===== config.mk =====
export PLATFORM = asap7
export DESIGN_NAME = jk_ff_bank
export DESIGN_NICKNAME = d
export VERILOG_FILES = /design/src/rtl/jk_ff_bank_pkg.sv /design/src/rtl/jk_ff_cell.sv /design/src/rtl/jk_ff_bank.sv
export SDC_FILE = /design/constraint.sdc
export NUM_CORES = 1
export LEC_CHECK = 0
export BUFFER_PORTS_ARGS = -buffer_cell BUFx2_ASAP7_75t_R
export CORE_ASPECT_RATIO = 0.9
export CORE_MARGIN = 1.2
export CORE_UTILIZATION = 50
export CORNER = TC
export DETAILED_ROUTE_END_ITERATION = 6
export GPL_TIMING_DRIVEN = 0
export PLACE_DENSITY = 0.82
export SLEW_MARGIN = 5
export SYNTH_ARGS = -nofsm -noshare
export SYNTH_HDL_FRONTEND = slang
export SYNTH_SLANG_ARGS = --single-unit

===== constraint.sdc =====
# times in ps, capacitances in fF
create_clock -name clk -period 330 [get_ports clk]
set_input_delay 66 -clock clk [delete_from_list [all_inputs] [get_ports clk]]
set_output_delay 66 -clock clk [all_outputs]
set_load 1 [all_outputs]

===== src/rtl/jk_ff_bank_pkg.sv =====
// Shared definitions for the JK flip-flop bank: operating modes, JK action
// encodings and the single-cell next-state rule.
package jk_ff_bank_pkg;

    typedef enum logic [1:0] {
        MODE_JK    = 2'b00,
        MODE_UP    = 2'b01,
        MODE_DOWN  = 2'b10,
        MODE_SHIFT = 2'b11
    } mode_e;

    // {J,K} pair interpreted as an action on the cell
    typedef enum logic [1:0] {
        JK_HOLD   = 2'b00,
        JK_RESET  = 2'b01,
        JK_SET    = 2'b10,
        JK_TOGGLE = 2'b11
    } jk_act_e;

    function automatic logic jk_next(input logic q, input logic j, input logic k);
        logic nq;
        nq = q;
        case (jk_act_e'({j, k}))
            JK_HOLD:   nq = q;
            JK_RESET:  nq = 1'b0;
            JK_SET:    nq = 1'b1;
            JK_TOGGLE: nq = ~q;
            default:   nq = q;
        endcase
        return nq;
    endfunction

endpackage


===== src/rtl/jk_ff_cell.sv =====
// One JK flip-flop cell with synchronous reset to a per-cell value,
// parallel load and clock enable (priority rst > ld > ce).
module jk_ff_cell
    import jk_ff_bank_pkg::*;
(
    input  logic clk,
    input  logic rst,
    input  logic rst_val,
    input  logic ce,
    input  logic ld,
    input  logic ld_d,
    input  logic j,
    input  logic k,
    output logic q
);

    always_ff @(posedge clk) begin
        if (rst)
            q <= rst_val;
        else if (ld)
            q <= ld_d;
        else if (ce)
            q <= jk_next(q, j, k);
    end

endmodule


===== src/rtl/jk_ff_bank.sv =====
// Bank of WIDTH JK cells; the mode decoder turns JK, up/down count and serial
// shift into per-bit J/K vectors and drives a combinational terminal count.
module jk_ff_bank
    import jk_ff_bank_pkg::*;
#(
    parameter int unsigned          WIDTH     = 8,
    parameter logic [WIDTH-1:0]     RESET_VAL = '0
)(
    input  logic             clk,
    input  logic             rst,
    input  logic             en,
    input  logic [1:0]       mode,
    input  logic             load,
    input  logic [WIDTH-1:0] d,
    input  logic [WIDTH-1:0] j,
    input  logic [WIDTH-1:0] k,
    input  logic             ser_in,
    output logic [WIDTH-1:0] q,
    output logic [WIDTH-1:0] q_n,
    output logic             tc
);

    mode_e            mode_s;
    logic [WIDTH-1:0] jv;
    logic [WIDTH-1:0] kv;
    logic [WIDTH-1:0] up_t;
    logic [WIDTH-1:0] dn_t;
    logic [WIDTH-1:0] shin;
    logic             carry;
    logic             borrow;

    assign mode_s = mode_e'(mode);
    assign shin   = {q[WIDTH-2:0], ser_in};

    // Carry/borrow ripple: bit i toggles when every lower bit is 1 (up) or 0 (down)
    always_comb begin
        up_t   = '0;
        dn_t   = '0;
        carry  = 1'b1;
        borrow = 1'b1;
        for (int unsigned i = 0; i < WIDTH; i++) begin
            up_t[i] = carry;
            dn_t[i] = borrow;
            carry   = carry & q[i];
            borrow  = borrow & ~q[i];
        end
    end

    always_comb begin
        jv = '0;
        kv = '0;
        case (mode_s)
            MODE_JK:    begin jv = j;     kv = k;     end
            MODE_UP:    begin jv = up_t;  kv = up_t;  end
            MODE_DOWN:  begin jv = dn_t;  kv = dn_t;  end
            MODE_SHIFT: begin jv = shin;  kv = ~shin; end
            default:    begin jv = '0;    kv = '0;    end
        endcase
    end

    always_comb begin
        tc = 1'b0;
        if (!rst && en && !load) begin
            if (mode_s == MODE_UP && (&q))
                tc = 1'b1;
            else if (mode_s == MODE_DOWN && !(|q))
                tc = 1'b1;
        end
    end

    for (genvar g = 0; g < WIDTH; g++) begin : g_cell
        jk_ff_cell u_cell (
            .clk     (clk),
            .rst     (rst),
            .rst_val (RESET_VAL[g]),
            .ce      (en),
            .ld      (load),
            .ld_d    (d[g]),
            .j       (jv[g]),
            .k       (kv[g]),
            .q       (q[g])
        );
    end

    assign q_n = ~q;

endmodule


==> impl_metrics.env, run 1 <==
export IMPL_cts_tree="done"
export IMPL_violations="negative setup slack"
export IMPL_worst_pin_slew_ps=74.3
export IMPL_gp_congestion=0.463
export IMPL_r2r_end="g_cell[5].u_cell.q"
export IMPL_areaGrowthSynthToFinish_pct=32.6
export IMPL_reg_top3="g_cell.u_cell.q (8)"
export IMPL_start_kind="flop"
export IMPL_overflow=0
export IMPL_slew_headroom_pct=76.8
export IMPL_place_area_sq_um=20.2
export IMPL_vias=1707
export IMPL_track_usage_pct=8.45
export IMPL_peakVddDrop_uv=3400
export IMPL_critPathSlowestCell="DFFHQNx1"
export IMPL_arrival_ps=285
export IMPL_pin_count=48
export IMPL_holdWs_ps=47.2
export IMPL_insertion_delay_ps=38
export IMPL_period_share_pct=106
export IMPL_critPathKind="flop to output pin"
export IMPL_critPathTopFamily="simple AND/OR/NAND/NOR gates"
export IMPL_vias_per_cell=7.14
export IMPL_critPathCaptureType="output pin"
export IMPL_ctsHtreeMaxLevel=1
export IMPL_syn_nets=180
export IMPL_drive_gt1_share_pct=52.7
export IMPL_chipWidth_microns=8.35
export IMPL_ys_seq_elements=8
export IMPL_fmax_ghz=2.85
export IMPL_wire_per_inst_microns=1.82
export IMPL_grt_max_degree=11
export IMPL_worst_hold_path_endpoint="g_cell[0].u_cell.q"
export IMPL_grt_first_pass_wirelength_microns=713
export IMPL_worst_slack_ps=-20.6
export IMPL_clock_path_buffers=2
export IMPL_finalHoldViolCount=0
export IMPL_critPathRequiredTime_ps=264
export IMPL_rrSetupSlack_ps=25
export IMPL_design_area_sq_um=21.1
export IMPL_largest_reg_flops=8
export IMPL_ys_seq_area_share_pct=14.7
export IMPL_status="finished, violations left"
export IMPL_rsz0062_at_grt="yes"
export IMPL_m2_usage_pct=18.5
export IMPL_cp_cell_sequence="BUFx6f > AND4x2 > AND5x2 > AND3x1 > AO21x1 > AND4x1 > BUFx3"
export IMPL_crit_fanout=3
export IMPL_synth_top_area_share_pct=14.7
export IMPL_avgSynthCellArea_sq_um=0.107
export IMPL_numCtsBuffers=3
export IMPL_ant_nets=0
export IMPL_root_buffer="BUFx2"
export IMPL_synth_area_sq_um=15.9
export IMPL_dp_hpwl_microns=337
export IMPL_setup_violations=1
export IMPL_synth_area_leader_cell="DFFHQNx1"
export IMPL_grt_pass1_vias=1642
export IMPL_dieArea_sq_um=64.7
export IMPL_drv_cap=0
export IMPL_core_area_sq_um=30.2
export IMPL_yosys_warnings=1
export IMPL_path_buf_inv=2
export IMPL_portBuffers=44
export IMPL_drt_iter0_markers=35
export IMPL_synth_ff_type="DFFHQNx1"
export IMPL_nets=234
export IMPL_rows=19
export IMPL_leakagePower_nw=17.6
export IMPL_clk_pin_slew_worst_paths_ps=15
export IMPL_drc=0
export IMPL_top_register="g_cell.u_cell.q"
export IMPL_fill_cells=195
export IMPL_drv_slew=0
export IMPL_drtPass1Iterations=3
export IMPL_synth_area_top_cells="DFFHQNx1, BUFx2, OA211x2"
export IMPL_routed_wl_microns=434
export IMPL_synthArstFlopShare_pct=0
export IMPL_start_util_pct=52.7
export IMPL_fin_skew_ps=2.32
export IMPL_r2r_start="g_cell[0].u_cell.q"
export IMPL_m3_usage_pct=16.4
export IMPL_reg2reg_depth=7
export IMPL_top_usage_layer="M2"
export IMPL_hold_path_cell_count=2
export IMPL_fin_crit_ps=351
export IMPL_grt_util_m4_pct=2.32
export IMPL_place_ws_ps=-21.4
export IMPL_fp_dieH_microns=7.75
export IMPL_synthCells=149
export IMPL_hold_path_class="input port to flop"
export IMPL_cts_hold_buf=0
export IMPL_numClockSinks=8
export IMPL_slowest_delay_ps=57
export IMPL_antenna_cells=0
export IMPL_hold_path_startpoint="rst"
export IMPL_powerDensity_nw_per_um2=5470
export IMPL_ys_types=31
worst reg2reg max path, stage by stage (launching register included):
cell and delay, ps:
DFFHQNx1 56, BUFx6f 25, BUFx3 24, OR2x2 27, OR5x1 57, AO32x1 42
OA222x2 34, OA211x2 37
stage by stage:
step / util [%] / cells / setup TNS [ps] / total power [mW]
final: 69.9 / 239 / -20.6 / 0.116
after CTS: 69.9 / 239 / -18.9 / 0.115
after detailed placement: 67.0 / 231 / -21.4 / 0.0942
after floorplan: - / 149 / 0 / 0.0781
after global routing: 69.9 / 239 / -29.0 / 0.120
after global placement: 67.0 / 231 / -19.8 / 0.0935
synthesized netlist by cell type, types with 2 or more instances:
cell      number
NAND2x1        6
AOI21x1        7
NOR2x1         8
AND3x1         7
AO21x1         9
DFFHQNx1       8
AND4x1         5
AO221x1        7
BUFx2         16
AOI22x1        2
OA211x2       10
AND5x1         2
OA21x2         3
OR2x2          3
INVx1         18
OR3x1          7
AO32x1         3
BUFx3          3
AO222x2        2
OR4x1          3
BUFx6f         2
AND2x2         9
worst max path at each step:
stage	start	endpoint	slack, ps	depth (start not counted)
2_1_floorplan	mode[1]	tc	6	6
3_3_place_gp	mode[1]	tc	-20	7
3_5_place_dp	mode[1]	tc	-21	7
4_1_cts	g_cell[1].u_cell.q	tc	-19	7
5_1_grt	g_cell[0].u_cell.q	tc	-29	7
6_report	g_cell[1].u_cell.q	tc	-21	7
placed cells by master (no fill, tap or decap), types with 4 or more instances in the layout:
cell,count
AND3x1,7
OA211x2,10
NAND2x1,6
AOI21x1,7
AND2x2,9
BUFx2,61
AND4x1,4
AO221x1,7
NOR2x1,8
AO21x1,9
OR3x1,7
DFFHQNx1,8
BUFx3,10
INVx1,18
power by group:
| group | leakage, nW | total (mW) | switching [mW] | internal, mW |
|---|---|---|---|---|
| clock network | 0.205 | 0.0191 | 0.00979 | 0.00931 |
| logic | 15.6 | 0.0612 | 0.0281 | 0.0331 |
| registers | 1.81 | 0.0352 | 0.00327 | 0.0320 |
| total | 17.6 | 0.116 | 0.0411 | 0.0744 |
final cells by class:
type	count	area, sq um	area share, %
repair buffers	49	3.66	17.3
flip-flops and latches	8	2.33	11.0
well taps	38	1.11	5.25
plain buffers	21	1.74	8.22
inverters	18	0.787	3.73
multi-input cells	102	11.3	53.4
clock buffers	3	0.219	1.04
cell families after synthesis:
family          Yosys count  share of synthesized area [%]
simple gates             52                           30.3
compound gates           49                           38.3
buf+inv                  39                           15.8
flops                     8                           14.7
xor+xnor                  1                           1.01
routing by layer:
metal / share of wire [%] / wire [microns]
M2: 34 / 147
M3: 44 / 193
M4: 13 / 58
M5: 8.1 / 35
M6: 0 / 0
M7: 0 / 0
timing repair:
| item | CTS | global route |
|---|---|---|
| setup buffers | 5 | 0 |
| pin swaps | 2 | 0 |
| gates cloned | 0 | 0 |
| setup endpoints to repair | 1 | 1 |
| gates resized for setup | 4 | 0 |
(Power assumes the default switching activity.)
==> run 2, diff against run 1 <==
--- a/config.mk
+++ b/config.mk
@@ -12,8 +12,9 @@
 export CORNER = TC
 export DETAILED_ROUTE_END_ITERATION = 6
 export GPL_TIMING_DRIVEN = 0
+export MAX_ROUTING_LAYER = M5
 export PLACE_DENSITY = 0.82
-export SLEW_MARGIN = 5
+export SLEW_MARGIN = 30
 export SYNTH_ARGS = -nofsm -noshare
 export SYNTH_HDL_FRONTEND = slang
 export SYNTH_SLANG_ARGS = --single-unit
==> run 2 against run 1 <==
Effect of this change:
- power is 0.37% higher
- wire length increased by 0.23%
- design area did not move
- die area unchanged
- sequential power hardly changed
- clock-buffer cell count stayed put
- largest power group unchanged
- global-route usage up 2.6 points
- critical endpoint unchanged
- worst hold slack lost 0.78 ps
- sequential share of layout area unchanged
- critical path type unchanged
- sequential cell count is the same
- first-iteration DRC count rose by 29%
- the run still ends with negative setup slack unresolved
- cell count unchanged
==> impl_metrics.env, run 2 (synthesis results as in run 1) <==
export IMPL_status="finished, violations left"
export IMPL_violations="negative setup slack"
export IMPL_antenna_cells=0
export IMPL_hold_path_startpoint="rst"
export IMPL_track_usage_pct=11.0
export IMPL_clock_path_buffers=2
export IMPL_hold_path_cell_count=2
export IMPL_chipWidth_microns=8.35
export IMPL_root_buffer="BUFx2"
export IMPL_dp_hpwl_microns=337
export IMPL_drv_cap=0
export IMPL_numClockSinks=8
export IMPL_leakagePower_nw=17.6
export IMPL_slew_headroom_pct=76.6
export IMPL_rsz0062_at_grt="yes"
export IMPL_slowest_delay_ps=58
export IMPL_pin_count=48
export IMPL_finalHoldViolCount=0
export IMPL_core_area_sq_um=30.2
export IMPL_cp_startpoint="g_cell[1].u_cell.q"
export IMPL_clk_pin_slew_worst_paths_ps=16
export IMPL_fin_skew_ps=2.09
export IMPL_m3_usage_pct=16.9
export IMPL_overflow=0
export IMPL_critPathRequiredTime_ps=264
export IMPL_layout_commonest_cell="BUFx2"
export IMPL_ctsHtreeMaxLevel=1
export IMPL_hold_path_class="input port to flop"
export IMPL_r2r_start="g_cell[0].u_cell.q"
export IMPL_grt_max_degree=11
export IMPL_r2r_end="g_cell[5].u_cell.q"
export IMPL_period_share_pct=107
export IMPL_insertion_delay_ps=38
export IMPL_top_register="g_cell.u_cell.q"
export IMPL_critPathKind="flop to output pin"
export IMPL_drtPass1Iterations=4
export IMPL_drv_slew=0
export IMPL_final_cells=239
export IMPL_gp_congestion=0.501
export IMPL_worst_hold_path_endpoint="g_cell[0].u_cell.q"
export IMPL_dieArea_sq_um=64.7
export IMPL_arrival_ps=287
export IMPL_cts_hold_buf=0
export IMPL_dp_cells=231
export IMPL_top_usage_layer="M2"
export IMPL_nets=234
export IMPL_numCtsBuffers=3
export IMPL_routed_wl_microns=435
export IMPL_start_util_pct=52.7
export IMPL_setup_violations=1
export IMPL_peakVddDrop_uv=3450
export IMPL_drc=0
export IMPL_cts_tree="done"
export IMPL_ant_nets=0
export IMPL_reg_top3="g_cell.u_cell.q (8)"
export IMPL_cp_cell_sequence="BUFx6f > AND4x2 > AND5x2 > AND3x1 > AO21x1 > AND4x1 > BUFx3"
export IMPL_fmax_ghz=2.83
export IMPL_grt_util_m4_pct=1.55
export IMPL_rrSetupSlack_ps=25
export IMPL_powerDensity_nw_per_um2=5490
export IMPL_total_power_mw=0.116
export IMPL_vias_per_cell=7.01
export IMPL_start_kind="flop"
export IMPL_critPathSlowestCell="DFFHQNx1"
export IMPL_grt_first_pass_wirelength_microns=718
export IMPL_drt_iter0_markers=45
export IMPL_areaGrowthSynthToFinish_pct=32.6
export IMPL_drive_gt1_share_pct=52.7
export IMPL_portBuffers=44
export IMPL_fill_cells=195
export IMPL_reg2reg_depth=7
export IMPL_critPathCaptureType="output pin"
export IMPL_fin_crit_ps=353
export IMPL_worst_slack_ps=-23.3
export IMPL_fp_dieH_microns=7.75
export IMPL_largest_reg_flops=8
export IMPL_wire_per_inst_microns=1.82
export IMPL_m2_usage_pct=19.2
export IMPL_worst_pin_slew_ps=74.8
export IMPL_vias=1676
export IMPL_rows=19
export IMPL_grt_pass1_vias=1634
export IMPL_mostFrequentLayoutCells="BUFx2, INVx1, BUFx3, OA211x2"
export IMPL_crit_fanout=3
run 2: cell counts in the layout (fill, tap and decap cells not counted):
Identical to the previous run, type by type.
run 2: metrics by stage:
step / worst slack (ps) / util, % / setup TNS (ps) / cell area, sq um / hold slack, ps
2_1_floorplan: 6.43 / - / 0 / 15.9 / 73.2
3_3_place_gp: -19.8 / 67.0 / -19.8 / 20.2 / 79.6
3_5_place_dp: -21.4 / 67.0 / -21.4 / 20.2 / 79.1
4_1_cts: -19.0 / 69.9 / -19.0 / 21.1 / 47.4
5_1_grt: -29.0 / 69.9 / -29.0 / 21.1 / 47.1
6_report: -23.3 / 69.9 / -23.3 / 21.1 / 46.4
run 2: critical path: cells and delay by family (launching register included):
kind	cells	cell delay [ps]
AND/OR/NAND/NOR	4	133
flip-flops	1	58
buffers and inverters	2	41
AO/OA/AOI/OAI	1	16
run 2: area by class of cell:
class                   count  area, sq um  area share (%)
repair buffers             49         3.66            17.3
flip-flops and latches      8         2.33            11.0
well taps                  38         1.11            5.25
inverters                  18        0.787            3.73
clock buffers               3        0.219            1.04
multi-input cells         102         11.3            53.4
plain buffers              21         1.74            8.22
run 2: worst max path at each step:
stage / cells after the start / slack (ps) / end
floorplan: 6 / 6 / tc
global placement: 7 / -20 / tc
detailed placement: 7 / -21 / tc
CTS: 7 / -19 / tc
global route: 7 / -29 / tc
finish: 7 / -23 / tc
run 2: where the power goes:
part | internal (mW) | leakage [nW] | switching [mW]
registers | 0.0320 | 1.81 | 0.00330
clock network | 0.00932 | 0.205 | 0.0102
logic | 0.0331 | 15.6 | 0.0281
total | 0.0743 | 17.6 | 0.0416
run 2: per-layer routing:
metal	vias up	wire length (microns)
M1	648	-
M2	860	157
M3	144	198
M4	24	50
M5	0	28
M6	0	0
M7	-	0
run 2: repair_timing:
action / 4_1_cts / 5_1_grt
pin swaps: 2 / 0
cloned: 0 / 0
gates resized for setup: 4 / 0
setup buffers: 5 / 0
setup endpoints to repair: 1 / 1
==> run 3, diff against run 2 <==
--- a/config.mk
+++ b/config.mk
@@ -10,6 +10,7 @@
 export CORE_MARGIN = 1.2
 export CORE_UTILIZATION = 50
 export CORNER = TC
+export CTS_BUF_LIST = BUFx16f_ASAP7_75t_R
 export DETAILED_ROUTE_END_ITERATION = 6
 export GPL_TIMING_DRIVEN = 0
 export MAX_ROUTING_LAYER = M5
==> run 3 against run 2 <==
Effect of this change:
- the run still ends with negative setup slack unresolved
- wire length increased by 1.4%
- worst setup slack improved by 7.7 ps
- global-route usage increased by 0.28 points
- design area increased by 3.9%
- power increased by 52%
- combinational power increased by 0.7%
- maximum frequency increased by 2.2%
- clock power increased to 4.0 times the previous value
- via count increased by 0.72%
- register-to-register slack about the same
- clock-buffer cell count unchanged
- sequential cell count unchanged
- largest cell class unchanged
- largest power group is now clock
- highest routed layer unchanged
==> impl_metrics.env, run 3 (synthesis results as in run 1) <==
export IMPL_mostFrequentLayoutCells="BUFx2, INVx1, BUFx3, OA211x2"
export IMPL_gp_congestion=0.501
export IMPL_areaGrowthSynthToFinish_pct=37.8
export IMPL_top_register="g_cell.u_cell.q"
export IMPL_combPwrFrac_pct=35.0
export IMPL_cts_tree="done"
export IMPL_dp_hpwl_microns=337
export IMPL_ant_nets=0
export IMPL_overflow=0
export IMPL_start_kind="flop"
export IMPL_finalHoldViolCount=0
export IMPL_numClockSinks=8
export IMPL_start_util_pct=52.7
export IMPL_grt_max_degree=11
export IMPL_numCtsBuffers=3
export IMPL_powerDensity_nw_per_um2=8010
export IMPL_portBuffers=44
export IMPL_r2r_end="g_cell[5].u_cell.q"
export IMPL_worst_slack_ps=-15.6
export IMPL_track_usage_pct=11.3
export IMPL_setup_violations=1
export IMPL_rsz0062_at_grt="yes"
export IMPL_grt_pass1_vias=1635
export IMPL_peakVddDrop_uv=6930
export IMPL_clk_pin_slew_worst_paths_ps=7
export IMPL_nets=235
export IMPL_layout_commonest_cell="BUFx2"
export IMPL_internal_power_mw=0.128
export IMPL_pwr_share_clk_pct=44.7
export IMPL_grt_first_pass_wirelength_microns=726
export IMPL_critPathCaptureType="output pin"
export IMPL_clock_path_buffers=2
export IMPL_crit_end="tc"
export IMPL_critPathKind="flop to output pin"
export IMPL_r2r_start="g_cell[0].u_cell.q"
export IMPL_rows=19
export IMPL_drive_gt1_share_pct=53.0
export IMPL_violations="negative setup slack"
export IMPL_crit_fanout=3
export IMPL_chipWidth_microns=8.35
export IMPL_drc=0
export IMPL_reg_top3="g_cell.u_cell.q (8)"
export IMPL_drtPass1Iterations=2
export IMPL_dieArea_sq_um=64.7
export IMPL_period_share_pct=105
export IMPL_core_area_sq_um=30.2
export IMPL_largest_reg_flops=8
export IMPL_cp_startpoint="g_cell[1].u_cell.q"
export IMPL_worst_pin_slew_ps=74.5
export IMPL_wire_per_inst_microns=1.84
export IMPL_ctsHtreeMaxLevel=1
export IMPL_drv_slew=0
export IMPL_leakagePower_nw=19.1
export IMPL_drv_cap=0
export IMPL_antenna_cells=0
export IMPL_fill_cells=177
export IMPL_insertion_delay_ps=34
export IMPL_fp_dieH_microns=7.75
export IMPL_rrSetupSlack_ps=25
export IMPL_utilization_pct=72.7
export IMPL_fin_skew_ps=0.908
export IMPL_arrival_ps=280
export IMPL_netSwitchingPower_mw=0.0475
export IMPL_root_buffer="BUFx16f"
export IMPL_slew_headroom_pct=76.7
export IMPL_critPathRequiredTime_ps=264
export IMPL_routed_wl_microns=441
export IMPL_pin_count=48
export IMPL_total_power_mw=0.176
export IMPL_power_frac_seq_pct=20.3
export IMPL_fin_crit_ps=346
export IMPL_fmax_ghz=2.89
export IMPL_vias=1688
export IMPL_reg2reg_depth=7
export IMPL_hold_path_class="input port to flop"
export IMPL_status="finished, violations left"
export IMPL_vias_per_cell=7.03
export IMPL_holdWs_ps=53.0
export IMPL_drt_iter0_markers=40
export IMPL_p_sw_share_pct=27.0
==> run 3: worst min path at each step <==
stage / from / cells past startpoint / endpoint
floorplan: d[0] / 2 / g_cell[0].u_cell.q
global placement: g_cell[7].u_cell.q / 2 / g_cell[7].u_cell.q
detailed placement: g_cell[7].u_cell.q / 2 / g_cell[7].u_cell.q
CTS: rst / 2 / g_cell[0].u_cell.q
global route: rst / 2 / g_cell[0].u_cell.q
finish: rst / 2 / g_cell[0].u_cell.q
==> run 3: what timing repair did <==
item,4_1_cts,5_1_grt
setup buffers,5,1
pin swaps,2,0
hold buffers,0,0
gates resized for setup,4,0
endpoints found under the setup margin,1,1
==> run 3: power groups by stage <==
stage / logic [mW] / registers [mW] / clock network (mW)
detailed placement: 0.0580 / 0.0362 / 0
CTS: 0.0610 / 0.0356 / 0.0785
floorplan: 0.0419 / 0.0362 / 0
finish: 0.0615 / 0.0357 / 0.0787
global placement: 0.0573 / 0.0363 / 0
global route: 0.0646 / 0.0359 / 0.0802
==> run 3: routing by layer <==
layer	share of wire (%)	global-route usage, %	wire (microns)
M7	0	-	0
M6	0	-	0
M5	6.6	3.84	29
M4	12	1.93	53
M3	45	16.6	199
M2	36	19.8	159
==> run 3: final cells by class <==
cell class	count	area, sq um	share of cell area (%)
Multi-Input combinational cell	102	11.3	51.4
Inverter	18	0.787	3.59
Timing Repair Buffer	50	3.75	17.1
Buffer	21	1.74	7.91
Clock buffer	3	0.962	4.39
Tap cell	38	1.11	5.05
Sequential cell	8	2.33	10.6
==> run 3: critical path, cell delays in order (launching register included) <==
cell	delay (ps)
DFFHQNx1	55
BUFx6f	22
AND4x2	40
AND5x2	35
AND3x1	25
AO21x1	16
AND4x1	31
BUFx3	19
==> run 3: per-stage QoR <==
| step | std cells | TNS (ps) | cell area (sq um) | setup slack (ps) |
|---|---|---|---|---|
| final | 240 | -15.6 | 21.9 | -15.6 |
| after global routing | 240 | -22.3 | 21.9 | -22.3 |
| after CTS | 239 | -13.8 | 21.9 | -13.8 |
| after detailed placement | 231 | -21.4 | 20.2 | -21.4 |
| after global placement | 231 | -19.8 | 20.2 | -19.8 |
| after floorplan | 149 | 0 | 15.9 | 6.43 |
